===== src/rtl/bpfcap_dma_seq.sv =====
// bpfcap_dma_seq: copies words [pkt_begin, pkt_end) from m0 to dst_addr on m1
// in bursts of up to MAX_BURST words, store-and-forward, with CSR slave s0.
//
// Ports: clk, reset (async, active-low); s0 CSR slave (address/read/write/
// writedata/readdata, 1-cycle read latency); m0 Avalon-MM burst read master;
// m1 Avalon-MM burst write master; irq (completion interrupt).
// Macro BPFCAP_DMA_IRQ_EN: enables the registered irq and control b2 irq_en.
// When undefined, irq is tied 0 and control b2 reads 0.
module bpfcap_dma_seq #(
  parameter int ADDR_W    = 32,
  parameter int MAX_BURST = 8,
  parameter int CNT_W     = 16
) (
  input  logic              clk,
  input  logic              reset,
  input  logic [2:0]        avs_s0_address,
  input  logic              avs_s0_read,
  input  logic              avs_s0_write,
  input  logic [31:0]       avs_s0_writedata,
  output logic [31:0]       avs_s0_readdata,
  output logic [ADDR_W-1:0] avs_m0_address,
  output logic              avs_m0_read,
  output logic [CNT_W-1:0]  avs_m0_burstcount,
  input  logic              avs_m0_waitrequest,
  input  logic [31:0]       avs_m0_readdata,
  input  logic              avs_m0_readdatavalid,
  output logic [ADDR_W-1:0] avs_m1_address,
  output logic              avs_m1_write,
  output logic [CNT_W-1:0]  avs_m1_burstcount,
  output logic [31:0]       avs_m1_writedata,
  input  logic              avs_m1_waitrequest,
  output logic              irq
);

  localparam int IW = (MAX_BURST > 1) ? $clog2(MAX_BURST) : 1;
  localparam int LW = $clog2(MAX_BURST + 1);

  localparam logic [1:0] IDLE     = 2'd0;
  localparam logic [1:0] RD_REQ   = 2'd1;
  localparam logic [1:0] RD_DATA  = 2'd2;
  localparam logic [1:0] WR_BURST = 2'd3;

  logic [1:0]        st;
  logic [ADDR_W-1:0] pkt_begin;
  logic [ADDR_W-1:0] pkt_end;
  logic [ADDR_W-1:0] dst_addr;
  logic [ADDR_W-1:0] src;
  logic [ADDR_W-1:0] dst;
  logic [ADDR_W-1:0] remaining;
  logic [LW-1:0]     len;
  logic [LW-1:0]     bcnt;
  logic [CNT_W-1:0]  count;
  logic              done;
  logic              err;
  logic              aborted;
  logic              abort_pending;
  logic [31:0]       mem [MAX_BURST];

  logic              busy;
  logic              ctrl_wr;
  logic              start_wr;
  logic              abort_wr;
  logic              w1c_done;
  logic              bad;
  logic [ADDR_W-1:0] words;
  logic [ADDR_W-1:0] step;
  logic [ADDR_W-1:0] rem_next;
  logic              last_rd;
  logic              last_wr;
  logic              abort_now;
  logic              stop;
  logic              fin;
  logic [15:0]       cnt16;
  logic              ien_bit;

  function automatic logic [LW-1:0] min_len(input logic [ADDR_W-1:0] r);
    return (r > ADDR_W'(MAX_BURST)) ? LW'(MAX_BURST) : LW'(r);
  endfunction

  assign busy     = (st != IDLE);
  assign ctrl_wr  = avs_s0_write && (avs_s0_address == 3'd0);
  assign start_wr = ctrl_wr && avs_s0_writedata[0];
  assign abort_wr = ctrl_wr && avs_s0_writedata[1];
  assign w1c_done = avs_s0_write && (avs_s0_address == 3'd4)
                    && avs_s0_writedata[1];

  assign bad = (pkt_end <= pkt_begin) || (pkt_begin[1:0] != 2'b00)
               || (pkt_end[1:0] != 2'b00);
  assign words    = (pkt_end - pkt_begin) >> 2;
  assign step     = ADDR_W'(len) << 2;
  assign rem_next = remaining - ADDR_W'(len);

  assign last_rd   = avs_m0_readdatavalid && (bcnt == len - LW'(1));
  assign last_wr   = !avs_m1_waitrequest && (bcnt == len - LW'(1));
  // An abort written in the very last beat cycle still counts.
  assign abort_now = abort_pending || abort_wr;
  assign stop      = (rem_next == '0) || abort_now;
  assign fin       = (st == WR_BURST) && last_wr && stop;

  assign avs_m0_read       = (st == RD_REQ);
  assign avs_m0_address    = src;
  assign avs_m0_burstcount = CNT_W'(len);
  assign avs_m1_write      = (st == WR_BURST);
  assign avs_m1_address    = dst;
  assign avs_m1_burstcount = CNT_W'(len);
  assign avs_m1_writedata  = mem[bcnt[IW-1:0]];

  assign cnt16 = 16'(count);

  always_ff @(posedge clk or negedge reset) begin
    if (!reset) begin
      for (int i = 0; i < MAX_BURST; i++) mem[i] <= '0;
    end else if (st == RD_DATA && avs_m0_readdatavalid) begin
      mem[bcnt[IW-1:0]] <= avs_m0_readdata;
    end
  end

  always_ff @(posedge clk or negedge reset) begin
    if (!reset) begin
      st            <= IDLE;
      pkt_begin     <= '0;
      pkt_end       <= '0;
      dst_addr      <= '0;
      src           <= '0;
      dst           <= '0;
      remaining     <= '0;
      len           <= '0;
      bcnt          <= '0;
      count         <= '0;
      done          <= 1'b0;
      err           <= 1'b0;
      aborted       <= 1'b0;
      abort_pending <= 1'b0;
    end else begin
      if (avs_s0_write && !busy) begin
        case (avs_s0_address)
          3'd1:    pkt_begin <= ADDR_W'(avs_s0_writedata);
          3'd2:    pkt_end   <= ADDR_W'(avs_s0_writedata);
          3'd3:    dst_addr  <= ADDR_W'(avs_s0_writedata);
          default: ;
        endcase
      end
      if (w1c_done) done <= 1'b0;
      if (abort_wr && busy) abort_pending <= 1'b1;
      unique case (1'b1)
        st == IDLE: begin
          abort_pending <= 1'b0;
          if (start_wr) begin
            done    <= 1'b0;
            err     <= 1'b0;
            aborted <= 1'b0;
            count   <= '0;
            if (bad) begin
              err <= 1'b1;
            end else begin
              src       <= pkt_begin;
              dst       <= dst_addr;
              remaining <= words;
              len       <= min_len(words);
              bcnt      <= '0;
              st        <= RD_REQ;
            end
          end
        end
        st == RD_REQ: begin
          if (!avs_m0_waitrequest) begin
            bcnt <= '0;
            st   <= RD_DATA;
          end
        end
        st == RD_DATA: begin
          if (avs_m0_readdatavalid) begin
            bcnt <= bcnt + LW'(1);
            if (last_rd) begin
              bcnt <= '0;
              st   <= WR_BURST;
            end
          end
        end
        st == WR_BURST: begin
          if (!avs_m1_waitrequest) begin
            bcnt <= bcnt + LW'(1);
            if (count != '1) count <= count + CNT_W'(1);
            if (last_wr) begin
              bcnt      <= '0;
              src       <= src + step;
              dst       <= dst + step;
              remaining <= rem_next;
              if (stop) begin
                st            <= IDLE;
                abort_pending <= 1'b0;
                if (abort_now) begin
                  aborted <= 1'b1;
                  done    <= 1'b0;
                end else begin
                  done <= 1'b1;
                end
              end else begin
                len <= min_len(rem_next);
                st  <= RD_REQ;
              end
            end
          end
        end
        default: ;
      endcase
    end
  end

`ifdef BPFCAP_DMA_IRQ_EN
  logic irq_en;
  logic fin_q;
  logic irq_q;

  assign ien_bit = irq_en;
  assign irq     = irq_q;

  // irq follows the done/aborted flag by one cycle.
  always_ff @(posedge clk or negedge reset) begin
    if (!reset) begin
      irq_en <= 1'b0;
      fin_q  <= 1'b0;
      irq_q  <= 1'b0;
    end else begin
      if (ctrl_wr) irq_en <= avs_s0_writedata[2];
      fin_q <= fin;
      if (w1c_done || (start_wr && !busy)) begin
        irq_q <= 1'b0;
      end else if (fin_q && irq_en) begin
        irq_q <= 1'b1;
      end
    end
  end
`else
  assign ien_bit = 1'b0;
  assign irq     = 1'b0;
`endif

  always_ff @(posedge clk or negedge reset) begin
    if (!reset) begin
      avs_s0_readdata <= '0;
    end else if (avs_s0_read) begin
      case (avs_s0_address)
        3'd0:    avs_s0_readdata <= {29'd0, ien_bit, 2'b00};
        3'd1:    avs_s0_readdata <= 32'(pkt_begin);
        3'd2:    avs_s0_readdata <= 32'(pkt_end);
        3'd3:    avs_s0_readdata <= 32'(dst_addr);
        3'd4:    avs_s0_readdata <= {cnt16, 12'd0, aborted, err, done, busy};
        default: avs_s0_readdata <= '0;
      endcase
    end
  end

endmodule


===== config.mk =====
export PLATFORM = asap7
export DESIGN_NAME = bpfcap_dma_seq
export DESIGN_NICKNAME = d
export VERILOG_FILES = /design/src/rtl/bpfcap_dma_seq.sv
export SDC_FILE = /design/constraint.sdc
export NUM_CORES = 1
export LEC_CHECK = 0
export BUFFER_PORTS_ARGS = -buffer_cell BUFx4_ASAP7_75t_R
export CORE_MARGIN = 2
export CORE_UTILIZATION = 55
export CORNER = TC
export DETAILED_ROUTE_END_ITERATION = 10
export GPL_TIMING_DRIVEN = 1
export HOLD_SLACK_MARGIN = 2.0
export MAX_ROUTING_LAYER = M5
export PLACE_DENSITY = 0.82
export SYNTH_ARGS = -nofsm -noshare
export SYNTH_HDL_FRONTEND = slang
export SYNTH_SLANG_ARGS = --single-unit

===== constraint.sdc =====
# times in ps, capacitances in fF
create_clock -name clk -period 770 [get_ports clk]
set_input_delay 0 -clock clk [delete_from_list [all_inputs] [get_ports clk]]
set_output_delay 0 -clock clk [all_outputs]
set_load 0.5 [all_outputs]

==> run_results.csv, run 1 <==
group,metric,value,unit
status,status,"finished, final reports clean",
power,p_comb_frac,0.580,
final_layout,nets,4384,
final_layout,finish.utilization,0.6602,
timing,hold_slack,7.137,ps
timing,fin_worst_skew,14.93,ps
cts,cts-root-buf,"BUFx8",
cts,htree_levels,1,
hold_path,hold_class,"in -> reg",
synth,synthesis.area,453.7,um2
cts,path_clk_slew,21,ps
timing,fin_crit,745.2,ps
timing,grt_setup_unrepaired,"no",
routing,via_count,36022,
timing,setup_ws,24.81,ps
cts,numCtsBuffers,29,
synth,synth_seq_cells,510,
floorplanning,fp.coreArea,811.4,um2
routing,wire_per_inst,2.558,um
floorplanning,fp.dieH,32.72,um
floorplanning,dieArea,0.001071,mm2
synth,avgSynthCellArea,0.1363,um2
place,place_ws,19.22,ps
cts,clkLatencyLatePin,110,ps
synth,yosysSeqAreaShare,0.4261,
critical_path,start_kind,"register",
synth,yosys_warnings,1,
timing,final.setup.tns,0,ps
routing,viasPerCell,7.848,
final_layout,fin_area,535.7,um2
synth,synth_flop_cell,"DFFASRHQNx1",
cts,cts_sinks,510,
final_layout,layout_common_cells,"AO21x1, DFFASRHQNx1, TIEHIx1",
place,gp_congestion,0.6916,
floorplanning,die_w,32.72,um
timing,worstMarginPinSlew,278.7,ps
critical_path,worst_ep_required_time,854,ps
power,irDropWorstVdd,4.595,mV
power,p_leak,0.3773,uW
timing,setup_viol,0,
global_route,grt_pass1_wl,17.91,mm
critical_path,crit_type,"reg -> reg",
place,placed_area,491.2,um2
flow_run,drv_cap,0,
floorplanning,start_util,0.5592,
critical_path,arrival,830,ps
final_layout,final_common_cell,"AO21x1",
power,cell_internal_pwr,3380,uW
routing,ant_nets,0,
timing,fmax,1342,MHz
power,power_density,10500,mW/mm2
global_route,grt_usage,0.1659,
synth,yosys.cell_types.count,38,
synth,synth_cells,3329,
final_layout,fillCellCount,3873,
routing,firstDrtPassIters,6,
final_layout,drive_gt1_frac,0.3129,
global_route,grt_max_degree,137,
place,numPortBuffers,211,
critical_path,critPathCaptureType,"register",
floorplanning,io_pins,237,
power,seqPwrFrac,0.314,
timing,period_share,0.9678,
synth,async_flop_share,1.000,
place,hpwl,7.699,mm
timing,timing.slew.headroom,0.1291,
critical_path,crit_fanout,6,
routing,drt_iter0_markers,1140,
floorplanning,rows,105,
timing,hold_violations,0,
routing,wirelength,11.74,mm
final_layout,area_growth,18.05,%
routing,drc,0,
final_layout,diodes,0,
timing,drv_slew,0,
cts,cts_buffer_depth,3,
power,net-switching-power,2246,uW
power,power_switching_share,0.3992,
power,clkPwrFrac,0.107,
global_route,grt_pass1_vias,31962,
cts,cts_tree,"built",
global_route,grt-ovfl-total,0,
final cells by class:
type / instances / area (um2) / share of cell area
Clock buffer: 38 / 10.48 / 0.01957
Multi-Input combinational cell: 2251 / 227.8 / 0.4252
Tie cell: 535 / 23.40 / 0.04369
Timing Repair Buffer: 678 / 57.56 / 0.1075
Sequential cell: 510 / 193.3 / 0.3609
Tap cell: 263 / 7.669 / 0.01432
Inverter: 299 / 13.14 / 0.02452
Clock inverter: 16 / 2.289 / 0.004273
power by group through the flow:
stage / clock, uW / combinational [uW] / sequential, uW
floorplan: 0 / 2680 / 1650
global placement: 0 / 3090 / 1760
detailed placement: 0 / 3120 / 1770
CTS: 597 / 3220 / 1750
global route: 621 / 3390 / 1780
finish: 600 / 3260 / 1760
state kept, by name, indices dropped and copies added (netlist names), 32 cells and up:
name             count
pkt_begin           32
dst_addr            32
avs_m0_address      32
mem                256
avs_m1_address      32
remaining           32
pkt_end             32
avs_s0_readdata     32
through the flow:
| step | cells | total power [uW] |
|---|---|---|
| 2_1_floorplan | 3862 | 4327 |
| 3_3_place_gp | 4109 | 4858 |
| 3_5_place_dp | 4109 | 4892 |
| 4_1_cts | 4586 | 5568 |
| 5_1_grt | 4590 | 5796 |
| 6_report | 4590 | 5626 |
critical path, cell delays in order (launching register included):
cell and delay (ps):
DFFASRHQNx1 69, OR2x2 34, MAJx2 31, MAJx2 28, INVx1 12, FAx1 33, OR4x1 58, OR4x1 55
OR3x1 48, OR5x1 59, OR2x2 35, OR4x1 56, OR4x1 51, OR5x1 64, OR3x1 42, OAI22x1 16
AO32x1 27
what timing repair did:
action | in CTS | in global routing
endpoints found under the setup margin | 0 | 1
hold buffers | 423 | 0
setup buffers | 0 | 3
hold endpoints to repair | 769 | 0
synthesized netlist by cell type, drive strengths merged, types with 3 or more instances:
cell       instances  share of area
NAND3              7         0.0025
OA21             134          0.030
AND5              18         0.0046
AND2              99          0.019
INV              299          0.029
OR2               76          0.015
AO22              15         0.0043
OA22               4         0.0013
AOI22             19         0.0061
FA                 6         0.0027
NOR2             384          0.074
AND4              34         0.0076
OR3              108          0.021
OA222             24         0.0093
AND3              67          0.013
AO221              8         0.0026
OA31               9         0.0043
OAI22             17         0.0055
NAND2            187          0.036
MAJ               20         0.0058
XNOR2             65          0.023
OR5               12         0.0031
OR4               27         0.0061
AO21             529           0.10
OA211            156          0.040
OAI21             99          0.025
DFFASRHQN        510           0.43
XOR2              25         0.0088
AOI21             39          0.010
BUF              267          0.043
AO211              4         0.0021
AOI211             7         0.0027
NOR3               3         0.0011
AO32              45          0.012
final timing paths:
check | depth (start not counted) | end | slack (ps) | from
max | 16 | avs_m1_address[31] | 25 | avs_m1_address[2]
min reg2reg | 1 | avs_s0_readdata[3] | 59 | avs_s0_readdata[3]
max in group asynchronous | 8 | mem[16] | 499 | reset
min | 7 | pkt_begin[22] | 7 | avs_s0_writedata[22]
max reg2reg | 16 | avs_m1_address[31] | 25 | avs_m1_address[2]
min in group asynchronous | 6 | mem[166] | 17 | reset
cell families after synthesis:
| logic type | after synthesis | synth area share |
|---|---|---|
| buf+inv | 566 | 0.07172 |
| compound gates | 1113 | 0.2592 |
| flops | 510 | 0.4261 |
| other cells | 2 | 0.0001928 |
| xor+xnor | 90 | 0.03181 |
| fa+ha+maj | 26 | 0.008483 |
| simple gates | 1022 | 0.2025 |
layer usage:
metal | routed length (um) | global-route usage
M7 | 0 | -
M6 | 0 | -
M5 | 264 | 0.01721
M4 | 1975 | 0.04833
M3 | 5660 | 0.2553
M2 | 3841 | 0.3022
Power figures use the tool's default switching activity.
==> run 2, diff against run 1 <==
CAP_MARGIN = 20   (was unset)
PLACE_DENSITY = 0.8   (was 0.82)
==> run 2 against run 1 <==
Effect of this change: die area unchanged; largest cell class unchanged; sequential share of layout area up 0.099 points; critical path type unchanged; routed wire length down 1.7%; register-to-register slack better by 9.6 ps; critical endpoint unchanged; power down 0.47%.
==> run_results.csv, run 2 (synthesis gave the netlist of run 1 again) <==
group,metric,value,unit
routing,viasPerCell,7.726,
routing,wirelength,11.54,mm
hold_path,hold_class,"in -> async",
final_layout,diodes,0,
floorplanning,fp.dieH,32.72,um
final_layout,layout_common_cells,"AO21x1, DFFASRHQNx1, TIEHIx1",
routing,drc,0,
critical_path,arrival,815,ps
routing,wire_per_inst,2.520,um
critical_path,critPathLaunch,"avs_m1_address[2]",
critical_path,endpoint,"avs_m1_address[31]",
cts,cts_tree,"built",
timing,grt_setup_unrepaired,"no",
cts,cts_buffer_depth,3,
timing,hold_violations,0,
critical_path,start_kind,"register",
final_layout,ff_latch_area,193.3,um2
critical_path,ff2ff_path_depth,16,
cts,clkLatencyLatePin,109,ps
floorplanning,dieArea,0.001071,mm2
routing,drt-m2-wl,3.809,mm
final_layout,nets,4379,
critical_path,crit_fanout,6,
final_layout,final_common_cell,"AO21x1",
final_layout,drive_gt1_frac,0.3113,
status,status,"finished, final reports clean",
routing,drt_iter0_markers,1138,
power,seqPwrFrac,0.317,
timing,final.setup.tns,0,ps
global_route,grt_max_degree,155,
cts,path_clk_slew,17,ps
routing,via_count,35383,
global_route,grt_pass1_wl,17.43,mm
routing,m3_length,5.605,mm
floorplanning,start_util,0.5592,
timing,fin_worst_skew,16.74,ps
final_layout,fillCellCount,4003,
floorplanning,die_w,32.72,um
timing,drv_slew,0,
global_route,grt_pass1_vias,31214,
power,p_comb_frac,0.581,
power,net-switching-power,2223,uW
floorplanning,rows,105,
cts,htree_levels,1,
floorplanning,io_pins,237,
power,irDropWorstVdd,4.752,mV
final_layout,multiInputGateArea,227.8,um2
timing,fmax,1359,MHz
routing,ant_nets,0,
critical_path,worst_ep_required_time,849,ps
final_layout,area_growth,17.73,%
critical_path,crit_type,"reg -> reg",
global_route,grt_usage,0.1620,
cts,numCtsBuffers,29,
place,place_ws,22.45,ps
timing,worstMarginPinSlew,278.0,ps
place,gp_congestion,0.6699,
place,hpwl,7.696,mm
final_layout,largest_register_ffs,256,
timing,period_share,0.9553,
place,numPortBuffers,211,
cts,cts_sinks,510,
flow_run,drv_cap,0,
floorplanning,fp.coreArea,811.4,um2
power,clkPwrFrac,0.102,
final_layout,top_register,"mem",
critical_path,rr_endpoint,"avs_m1_address[31]",
timing,timing.slew.headroom,0.1312,
global_route,grt-ovfl-total,0,
power,power_density,10480,mW/mm2
power,power_switching_share,0.3969,
power,p_leak,0.3750,uW
timing,setup_viol,0,
timing,fin_crit,735.6,ps
cts,cts-root-buf,"BUFx8",
critical_path,r2r-start,"avs_m1_address[2]",
critical_path,rrSetupSlack,34,ps
power,cell_internal_pwr,3377,uW
routing,m4_length,1.926,mm
routing,firstDrtPassIters,5,
critical_path,critPathCaptureType,"register",
timing,setup_ws,34.43,ps
-- run 2: changes by cell type in the layout (fill, tap and decap cells not counted) --
cell,previous run,this run
BUFx3,32,25
INVx6,3,0
INVx5,1,0
CKINVDCx6p67,1,0
BUFx10,7,6
INVx4,6,2
BUFx2,423,432
INVx3,4,2
-- run 2: cell type report --
type | instances | share of cell area
inverter | 299 | 0.02459
tap | 263 | 0.01436
tie | 535 | 0.04381
clock inverter | 5 | 0.001856
clock buffer | 44 | 0.02020
multi-input combinational | 2251 | 0.4264
timing repair buffer | 673 | 0.1069
sequential | 510 | 0.3619
-- run 2: how the worst min path moves through the flow --
stage	endpoint	start	cells after the start	slack, ps
after global routing	pkt_begin[9]	avs_s0_writedata[9]	7	3
after floorplan	abort_pending	reset	0	-21
after CTS	mem[39]	avs_m0_readdata[7]	6	3
final	mem[166]	reset	6	8
after detailed placement	avs_s0_readdata[8]	reset	1	18
after global placement	avs_s0_readdata[8]	reset	1	18
-- run 2: layer usage --
layer	track usage	vias to the layer above	share of wire
M2	0.2991	19361	0.33
M7	-	-	0
M4	0.04533	235	0.17
M5	0.01409	0	0.017
M3	0.2493	3010	0.49
M6	-	0	0
M1	-	12777	-
-- run 2: critical path, stage by stage, from the launching register on --
cell         delay [ps]
DFFASRHQNx1          68
OR2x2                34
MAJx2                30
MAJx2                29
INVx1                13
FAx1                 32
OR4x1                59
OR4x1                55
OR3x1                48
OR5x1                58
OR2x2                35
OR4x1                55
OR4x1                43
OR5x1                63
OR3x1                41
OAI22x1              16
AO32x1               27
-- run 2: repair_timing --
item	4_1_cts	5_1_grt
setup buffers	0	2
hold endpoints to repair	583	3
setup endpoints to repair	0	2
hold buffers	424	1
-- run 2: power by group through the flow --
stage                     registers (uW)  clock network (uW)  logic, uW
after CTS                           1760                 574       3220
final                               1770                 573       3250
after global routing                1790                 596       3380
after floorplan                     1650                   0       2680
after detailed placement            1780                   0       3120
after global placement              1770                   0       3090
-- run 2: through the flow --
stage / power, uW / cell area [um2] / hold WS (ps) / std cells / utilization
floorplan: 4327 / 477.1 / -21.16 / 3862 / -
global placement: 4867 / 490.7 / 17.91 / 4103 / 0.6048
detailed placement: 4897 / 490.7 / 18.30 / 4103 / 0.6048
CTS: 5551 / 533.5 / 2.832 / 4576 / 0.6575
global route: 5768 / 534.2 / 3.041 / 4580 / 0.6584
finish: 5600 / 534.2 / 7.926 / 4580 / 0.6584
==> run 3, diff against run 2 <==
ABC_AREA = 1   (was unset)
==> run 3 against run 2 <==
Effect of this change: worst hold slack lost 1.5 ps; setup slack gained 130 ps; maximum frequency up 22%; routed wire length increased by 2.6%; flip-flop and latch count unchanged; power down 21%; cell count is 6.9% higher; area after synthesis is 4.4% higher; critical endpoint is now remaining[29].
==> run_results.csv, run 3 <==
group,metric,value,unit
routing,ant_nets,0,
synth,avgSynthCellArea,0.1305,um2
floorplanning,io_pins,237,
final_layout,final_common_cell,"INVx1",
synth,yosys.cell_types.count,46,
power,irDropWorstVdd,4.618,mV
floorplanning,fp.coreArea,853.5,um2
timing,worstMarginPinSlew,254.2,ps
synth,yosysSeqAreaShare,0.4083,
synth,synth_flop_cell,"DFFASRHQNx1",
cts,cts_tree,"built",
critical_path,critPathCaptureType,"register",
final_layout,top_register,"mem",
cts,numCtsBuffers,29,
cts,cts-root-buf,"BUFx8",
place,hpwl,8.054,mm
routing,wirelength,11.84,mm
global_route,grt_pass1_vias,32522,
routing,drc,0,
place,gp_congestion,0.7130,
final_layout,drive_gt1_frac,0.2541,
timing,grt_setup_unrepaired,"no",
synth,synthesis.area,473.5,um2
timing,timing.slew.headroom,0.2057,
synth,synth_area_leaders,"DFFASRHQNx1, AO21x1, NOR2x1",
global_route,grt_max_degree,151,
final_layout,diodes,0,
timing,drv_slew,0,
timing,final.setup.tns,0,ps
routing,via_count,36210,
critical_path,start_kind,"register",
synth,synth_cells,3628,
synth,yosys_warnings,1,
critical_path,crit_type,"reg -> reg",
hold_path,hold_class,"in -> reg",
cts,path_clk_slew,20,ps
floorplanning,start_util,0.5548,
synth,yosysTopAreaCell,"DFFASRHQNx1",
final_layout,fillCellCount,4262,
power,p_leak,0.4068,uW
critical_path,arrival,687,ps
final_layout,largest_register_ffs,256,
timing,period_share,0.7826,
routing,firstDrtPassIters,6,
status,status,"finished, final reports clean",
power,power_density,7960,mW/mm2
cts,hold_buffers,398,
routing,viasPerCell,7.397,
floorplanning,die_w,33.34,um
synth,synth_top_cell_area_share,0.4083,
timing,hold_slack,6.376,ps
routing,drt_iter0_markers,1093,
timing,fin_crit,602.6,ps
synth,yosysMostFrequentCell,"INVx1",
place,numPortBuffers,211,
final_layout,layout_common_cells,"INVx1, DFFASRHQNx1, TIEHIx1",
cts,cts_sinks,510,
global_route,grt_pass1_wl,17.98,mm
cts,cts_buffer_depth,3,
synth,synth_common_cells,"INVx1, DFFASRHQNx1, AO21x1, NOR2x1, NAND2x1",
floorplanning,dieArea,0.001112,mm2
floorplanning,rows,108,
global_route,grt_usage,0.1620,
cts,htree_levels,1,
final_layout,nets,4681,
timing,fin_worst_skew,13.74,ps
routing,wire_per_inst,2.418,um
critical_path,crit_fanout,30,
flow_run,drv_cap,0,
global_route,grt-ovfl-total,0,
synth,synth_seq_cells,510,
floorplanning,fp.dieH,33.34,um
timing,hold_violations,0,
final_layout,area_growth,16.82,%
cts,cts_setup_buffers,0,
synth,async_flop_share,1.000,
timing,fmax,1660,MHz
timing,setup_viol,0,
critical_path,worst_ep_required_time,854,ps
cts,clkLatencyLatePin,108,ps
==> run 3: per-stage QoR <==
step,util,cell area [um2],setup slack [ps],cells,power [uW]
finish,0.6481,553.2,167.4,4895,4403
global route,0.6481,553.2,148.8,4895,4543
CTS,0.6476,552.7,172.3,4893,4380
detailed placement,0.5989,511.1,179.3,4441,3738
global placement,0.5989,511.1,189.0,4441,3722
floorplan,-,496.8,247.6,4161,3304
==> run 3: critical path, stage by stage, from the launching register on <==
cell and delay (ps):
DFFASRHQNx1 81, XOR2x2 50, NOR2x1 29, NAND2x2 29, NOR2x2 17, INVx2 15
NOR2x2 13, NAND2x2 15, AO21x1 24, AOI21x1 25, OR2x2 72, NAND2x1 81
BUFx3 68, AND2x2 35, AO21x2 16
==> run 3: worst paths after layout <==
path	start	to	slack [ps]	depth (start not counted)
worst max-delay path	pkt_begin[8]	remaining[29]	167	14
worst min-delay path	avs_m1_waitrequest	done	6	7
worst max register to register	pkt_begin[8]	remaining[29]	167	14
worst min register to register	avs_m1_address[31]	avs_m1_address[31]	58	1
max in group asynchronous	reset	avs_m1_address[27]	582	8
min in group asynchronous	reset	remaining[8]	10	6
==> run 3: report_power, final <==
part	leakage (uW)	internal, uW	total [uW]	switching (uW)
Combinational	0.303	1150	2450	1300
Clock	0.0176	271	582	311
Sequential	0.0859	1130	1380	247
==> run 3: cells by family (layout without fill, tap and decap cells) <==
family                     count (synthesis)  in the layout  synth area share
buffers and inverters                    803           1266           0.09262
adders and majority gates                  7              7          0.002864
AOI/OAI and AO/OA                       1145           1145            0.2538
other                                      2            535         0.0001848
DFF                                      510            510            0.4083
xor gates and xnor gates                 103            103           0.03498
and+or+nand+nor                         1058           1058            0.2073
==> run 3: cell type report <==
cell class                      instances  area [um2]  share of cell area
Clock buffer                           30       9.069             0.01639
Sequential cell                       510       193.3              0.3495
Tap cell                              271       7.902             0.01429
Tie cell                              535       23.40             0.04230
Inverter                              563       24.79             0.04481
Multi-Input combinational cell       2313       236.2              0.4270
Timing Repair Buffer                  649       55.08             0.09958
Clock inverter                         24       3.368            0.006089
==> run 3: per-layer routing <==
metal  track usage  routed length (um)  share of wire
M5         0.02613                 401          0.034
M3          0.2566                5802           0.49
M7               -                   0              0
M2          0.2956                3808           0.32
M6               -                   0              0
M4         0.02857                1825           0.15
